$ cat src/rtl/sincronizador_rx.sv
`default_nettype none
// ============================================================================
// Module      : sincronizador_rx
// Description : Serial comma-based byte aligner. Optional macro SYNC_LOSS_EN
//               drops sync after LOSS_LIMIT bytes without a comma.
// Revision    : 1.0 - initial release
// ============================================================================
module sincronizador_rx #(
   parameter logic [7:0] COM_SYMBOL = 8'hBC,
   parameter int         COM_COUNT  = 4,
   parameter int         LOSS_LIMIT = 16
) (
   input  logic       clk,
   input  logic       reset,
   input  logic       data_in,
   output logic       active,
   output logic [7:0] data_out,
   output logic       valid_out
);

   localparam int CW = $clog2(COM_COUNT + 1);

   typedef enum logic [1:0] {
      SEARCH = 2'd0,
      ALIGN  = 2'd1,
      SYNC   = 2'd2
   } state_t;

   state_t          state_q;
   logic [7:0]      sr_q;
   logic [7:0]      sr_d;
   logic [2:0]      bit_cnt_q;
   logic [CW-1:0]   com_cnt_q;
   logic [CW-1:0]   com_cnt_d;
   logic            active_q;
   logic [7:0]      data_out_q;
   logic            valid_out_q;
   logic            boundary_d;
   logic            is_com_d;

   assign sr_d       = {sr_q[6:0], data_in};
   assign is_com_d   = (sr_d == COM_SYMBOL);
   assign boundary_d = (bit_cnt_q == 3'd7);
   assign com_cnt_d  = (com_cnt_q == CW'(COM_COUNT)) ? com_cnt_q : com_cnt_q + CW'(1);

`ifdef SYNC_LOSS_EN
   localparam int BW = $clog2(LOSS_LIMIT + 1);
   logic [BW-1:0] byte_cnt_q;
   logic [BW-1:0] byte_cnt_d;
   assign byte_cnt_d = byte_cnt_q + BW'(1);
`else
   logic unused_loss_limit;
   assign unused_loss_limit = (LOSS_LIMIT == 0);
`endif

   always_ff @(posedge clk or posedge reset) begin
      if (reset) begin
         state_q     <= SEARCH;
         sr_q        <= 8'h00;
         bit_cnt_q   <= 3'd0;
         com_cnt_q   <= '0;
         active_q    <= 1'b0;
         data_out_q  <= 8'h00;
         valid_out_q <= 1'b0;
`ifdef SYNC_LOSS_EN
         byte_cnt_q  <= '0;
`endif
      end else begin
         sr_q        <= sr_d;
         valid_out_q <= 1'b0;
         case (state_q)
            SEARCH: begin
               bit_cnt_q <= 3'd0;
               if (is_com_d) begin
                  state_q   <= ALIGN;
                  com_cnt_q <= CW'(1);
               end
            end
            ALIGN: begin
               bit_cnt_q <= bit_cnt_q + 3'd1;
               // Only byte boundaries are examined; off-phase commas are ignored.
               if (boundary_d) begin
                  if (is_com_d) begin
                     com_cnt_q <= com_cnt_d;
                     if (com_cnt_d == CW'(COM_COUNT)) begin
                        state_q  <= SYNC;
                        active_q <= 1'b1;
                     end
                  end else begin
                     state_q   <= SEARCH;
                     com_cnt_q <= '0;
                  end
               end
            end
            SYNC: begin
               bit_cnt_q <= bit_cnt_q + 3'd1;
               if (boundary_d) begin
                  data_out_q  <= sr_d;
                  valid_out_q <= 1'b1;
`ifdef SYNC_LOSS_EN
                  if (is_com_d) begin
                     byte_cnt_q <= '0;
                  end else if (byte_cnt_d == BW'(LOSS_LIMIT)) begin
                     // The final byte is still delivered on this edge.
                     state_q    <= SEARCH;
                     active_q   <= 1'b0;
                     com_cnt_q  <= '0;
                     byte_cnt_q <= '0;
                  end else begin
                     byte_cnt_q <= byte_cnt_d;
                  end
`endif
               end
            end
            default: begin
               state_q  <= SEARCH;
               active_q <= 1'b0;
            end
         endcase
      end
   end

   assign active    = active_q;
   assign data_out  = data_out_q;
   assign valid_out = valid_out_q;

endmodule
`default_nettype wire

$ cat config.mk
export PLATFORM = ihp-sg13g2
export DESIGN_NAME = sincronizador_rx
export DESIGN_NICKNAME = d
export VERILOG_FILES = /design/src/rtl/sincronizador_rx.sv
export SDC_FILE = /design/constraint.sdc
export NUM_CORES = 1
export LEC_CHECK = 0
export BUFFER_PORTS_ARGS = -buffer_cell sg13g2_buf_2
export CAP_MARGIN = 20
export CORE_UTILIZATION = 40
export CTS_CLUSTER_DIAMETER = 30
export CTS_CLUSTER_SIZE = 8
export DETAILED_ROUTE_END_ITERATION = 8
export PLACE_DENSITY_LB_ADDON = 0.12
export RECOVER_POWER = 50
export SYNTH_ARGS = -nofsm -noshare
export SYNTH_HDL_FRONTEND = slang
export SYNTH_SLANG_ARGS = --single-unit
$ cat constraint.sdc
create_clock -name clk -period 1.3 [get_ports clk]
set_input_delay 0 -clock clk [delete_from_list [all_inputs] [get_ports clk]]
set_output_delay 0 -clock clk [all_outputs]
set_load 0.005 [all_outputs]
* Word-level counts from Yosys, hierarchy flattened *
Index checks and enable logic that the tools add are counted.

storage, ports and cells
  output and inout bits = 10
  bits in registers = 25

operators by class
  bitwise logic cells = 2
  muxes and demuxes = 17
  add/subtract/negate cells = 2
  reduce and logical (&&, ||, !) cells = 9
  equal/unequal tests = 11

operator list
  cell                   count
  $mux W3                4
  $pmux W3 S2            2
  $eq A3 B3 Y1 const B   3
  $eq A8 B8 Y1 const B   1
  $mux W2                4
  $ne A2 B2 Y1 const B   4
  $reduce_and A4 Y1      2
  $add A3 B1 Y3 const B  2
  $pmux W2 S3            1
  $mux W1                5
  $reduce_bool A2 Y1     2
  $reduce_or A2 Y1       2
  $ne A3 B3 Y1 const B   1
  $reduce_and A3 Y1      1
  $eq A2 B1 Y1 const B   1
  $eq A2 B2 Y1 const B   1
  $logic_not A2 Y1       1
  $not A1 Y1             2
  $pmux W1 S2            1
  $reduce_and A2 Y1      1

* Logic depth before layout (Yosys ltp) *
  word-level depth = 7
  gate-level depth with buffers = 5
  gate-level depth less buffers = 4

* Worst setup path after synthesis *
OpenSTA, ideal clock, no wires.

  kind = register -> register
  start point = register state_q[0]
  end point = register data_out_q[7], in the netlist data_out[7]
  required time = 1177 ps
  path slack = 448 ps
  arrival = 729 ps
  stages on the path, launching flop included = 6
  path through = dfrbpq_1 > inv_1 > nand2_1 > nor2_1 > buf_2 > mux2_2

on the way
  longest elaborated chain between the ends = 2

ends and longest elaborated chain
  element                             line  RTL
  start, declared                     29    state_t state_q;
  start signal, assigned              58    state_q <= SEARCH;
  start signal, assigned              75    state_q <= ALIGN;
  start signal, assigned              86    state_q <= SYNC;
  $eq A2 B2 Y1                        71    case (state_q)
  $reduce_and A2 Y1 (no source line)  -
  end signal, assigned                98    data_out_q <= sr_d;
  end, declared                       36    logic [7:0] data_out_q;

Every way passes these cells.
A chain may end at the register's enable or synchronous reset.

* Worst setup path after layout *
  start point = register bit_cnt_q[0]
  end point = register com_cnt_q[2]

on the way
  longest elaborated chain between the ends = 3

ends and longest elaborated chain
  element                             line  RTL
  start, declared                     32    logic [2:0] bit_cnt_q;
  start signal, assigned              80    bit_cnt_q <= bit_cnt_q + 3'd1;
  start signal, assigned              96    bit_cnt_q <= bit_cnt_q + 3'd1;
  $eq A3 B3 Y1                        43    assign boundary_d = (bit_cnt_q == 3'd7);
  $ne A2 B2 Y1 (no source line)       -
  $reduce_and A3 Y1 (no source line)  -
  end signal, assigned                84    com_cnt_q <= com_cnt_d;
  end, declared                       33    logic [CW-1:0] com_cnt_q;

Every way passes these cells.

==> out/qor.csv <==
stage;metric;value;unit
power;swShare;0.150;
sta;max_slew_margin;0.909;
finish;nNetsFinal;126;
yosys;synth.largest_area_cell;dfrbpq_1;
die;rows;18;
placed_design;io_buffers;12;
route;via_per_inst;5.98;
sta;drv_slew;0;
route;dr.pass1.iters;4;
route;num_vias;741;
yosys;synthDominantCellAreaShare;0.609;
cts;cts_inserted_buffers;5;
die;fp.coreArea;4800;um2
setup_path;setup.worst_path.class;reg -> reg;
setup_path;crit_required;1.37;ns
yosys;synth_common_cells;dfrbpq_1, mux2_1, nand2_1;
power;switchingPower;222;uW
sta;setup_viol;0;
sta;tightest_slew;0.228;ns
yosys;syn_inst;98;
die;die_w;106;um
finish;syn_to_final_growth;10.5;%
global_route;grt_max_degree;9;
placed_design;dp_hpwl;2080;um
cts;cts_resized;0;
finish;layout.cells.non_filler;124;
placed_design;pre_cts_slack;0.251;ns
die;start_util;0.419;
route;postRouteAntennaNets;0;
flow_run;max_cap_viol_count;0;
power;pwr-share-seq;0.738;
cts;postCtsSetupBuffers;0;
yosys;syn_nets;101;
route;drtIter0Drc;20;
yosys;yosys_most_used_dff;dfrbpq_1;
route;metal3_length;1310;um
sta;fanout_violations;0;
route;metal2_length;1460;um
power;peakVddDrop;3.38;mV
global_route;grt_antenna_before_repair;0;
placed_design;dp_cells;115;
global_route;grt_pass1_wl;4570;um
placed_design;gp_congestion;0.491;
power;power_frac_comb;0.051;
cts;cts_tree;built;
die;ios;13;
yosys;yosys.cell_count.top_type;dfrbpq_1;
yosys;avgSynthCellArea;20.5;um2
die;die_area;11200;um2
route;drcViolationCount;0;
route;wirelength;2770;um
finish;drive_gt1_frac;0.169;
yosys;synth_cell_types;25;
worst_hold_path;hp-class;in -> async;
yosys;synth_area;2010;um2
sta;period_share;0.804;
global_route;grt_use_total;0.0377;
sta;skew;0.00671;ns
outcome;status;completed;
global_route;grt_pass1_vias;766;
cts;cts_hold_buf;1;
sta;fmax;957;MHz
power;p_int;1.26;mW
power;p_per_area;665;nW/um2
setup_path;worstSetupStartpointType;register;
cts;clock_path_buffers;2;
cts;cts-root-buf;buf_4;
cts;cts.reportedPaths.clkPinSlew;0.05;ns
yosys;ys_ff_latch;25;
cts;clock_latency;0.19;ns
yosys;ys_seq_area_frac;0.609;
sta;setup_ws;0.255;ns
global_route;overflow;0;
route;metal4_length;3;um
power;power_leakage;170;nW
setup_path;crit_arrival;1.11;ns
cts;h-tree-depth;2;
setup_path;crit_fanout;8;
die;taps;0;
route;wl_per_cell;22.3;um
yosys;synth_area_leaders;dfrbpq_1, mux2_1, nand4_1;
sta;rsz0062_at_grt;no;
sta;period_minus_slack;1.05;ns
power;clkPwrFrac;0.211;
sta;finalHoldViolCount;0;
cts;cts_num_sinks;25;
die;die_height;106;um
yosys;synth_warnings;1;
setup_path;worstSetupEndpointType;register;
finish;n_antenna_cell;0;
sta;tns;0;ns
[area by class of cell]
cell class	instances	area [um2]
clock buffer	5	72.6
clock inverter	3	16.3
fill	285	2580
inverter	5	27.2
multi-input combinational	62	679
sequential	25	1220
timing repair buffer	24	203
[power by group through the flow]
stage / sequential, mW / combinational [mW] / clock (mW)
3_3_place_gp: 1.10 / 0.0735 / 0
4_1_cts: 1.09 / 0.0772 / 0.324
3_5_place_dp: 1.11 / 0.0747 / 0
2_1_floorplan: 1.10 / 0.0635 / 0
5_1_grt: 1.09 / 0.0850 / 0.352
6_report: 1.09 / 0.0759 / 0.312
[metal layers]
metal   track usage  vias up  part of all wire
Metal3       0.0613        2              0.47
Metal1            -      414                 -
Metal5            0        -                 0
Metal2       0.0934      325              0.53
Metal4            0        0            0.0011
[worst max-delay path, cell delays in order, from the launching register on]
cell,delay [ns]
dfrbpq_1,0.22
nand3_1,0.15
buf_1,0.18
nor4_1,0.19
nand3b_1,0.13
nand4_1,0.06
[sequential cells by signal, indices dropped and copies added, names as in the netlist]
register and count:
active 1, bit_cnt_q 3, com_cnt_q 3, data_out 8
sr_q 7, state_q 2, valid_out 1
[path summary, 6_finish.rpt]
kind,start,to,slack (ns),cells past startpoint
setup / recovery,bit_cnt_q[0]$_DFFE_PP0P_,com_cnt_q[2]$_DFFE_PP0P_,0.25,5
hold / removal,reset,data_out[5]$_DFFE_PP0P_,0.08,2
setup reg to reg,bit_cnt_q[0]$_DFFE_PP0P_,com_cnt_q[2]$_DFFE_PP0P_,0.25,5
hold reg to reg,sr_q[3]$_DFF_PP0_,sr_q[4]$_DFF_PP0_,0.22,0
max in group asynchronous,reset,com_cnt_q[2]$_DFFE_PP0P_,0.92,3
min in group clk,sr_q[3]$_DFF_PP0_,sr_q[4]$_DFF_PP0_,0.22,0
[placed cells by master (no fill, tap or decap), drive strengths merged]
master	instances
nor3	3
nor2b	5
a221oi	1
nor2	5
nor4	2
a22oi	2
buf	28
nand4	5
mux2	9
dfrbpq	25
nand2	7
and4	1
o21ai	2
a21oi	5
nand3b	2
dlygate4sd3	1
inv	8
and2	3
nand2b	2
a21o	1
nand3	6
and3	1
[cells by family (layout without fill, tap and decap cells)]
kind of cell           Yosys count  in the layout  synth area share
flip-flops                      25             25             0.609
buffers and inverters           11             37            0.0541
multiplexers                     9              9            0.0830
AO/OA/AOI/OAI                   11             11            0.0559
AND/OR/NAND/NOR                 42             42             0.198
[through the flow]
stage	cell area, um2	hold slack, ns	total power [mW]	util
floorplan	2010	0.0322	1.16	-
global placement	2120	0.112	1.18	0.441
detailed placement	2120	0.116	1.18	0.441
CTS	2220	0.0752	1.49	0.463
global route	2220	0.0882	1.53	0.463
finish	2220	0.0785	1.48	0.463
Note: power is estimated with default switching activity, not from simulation.
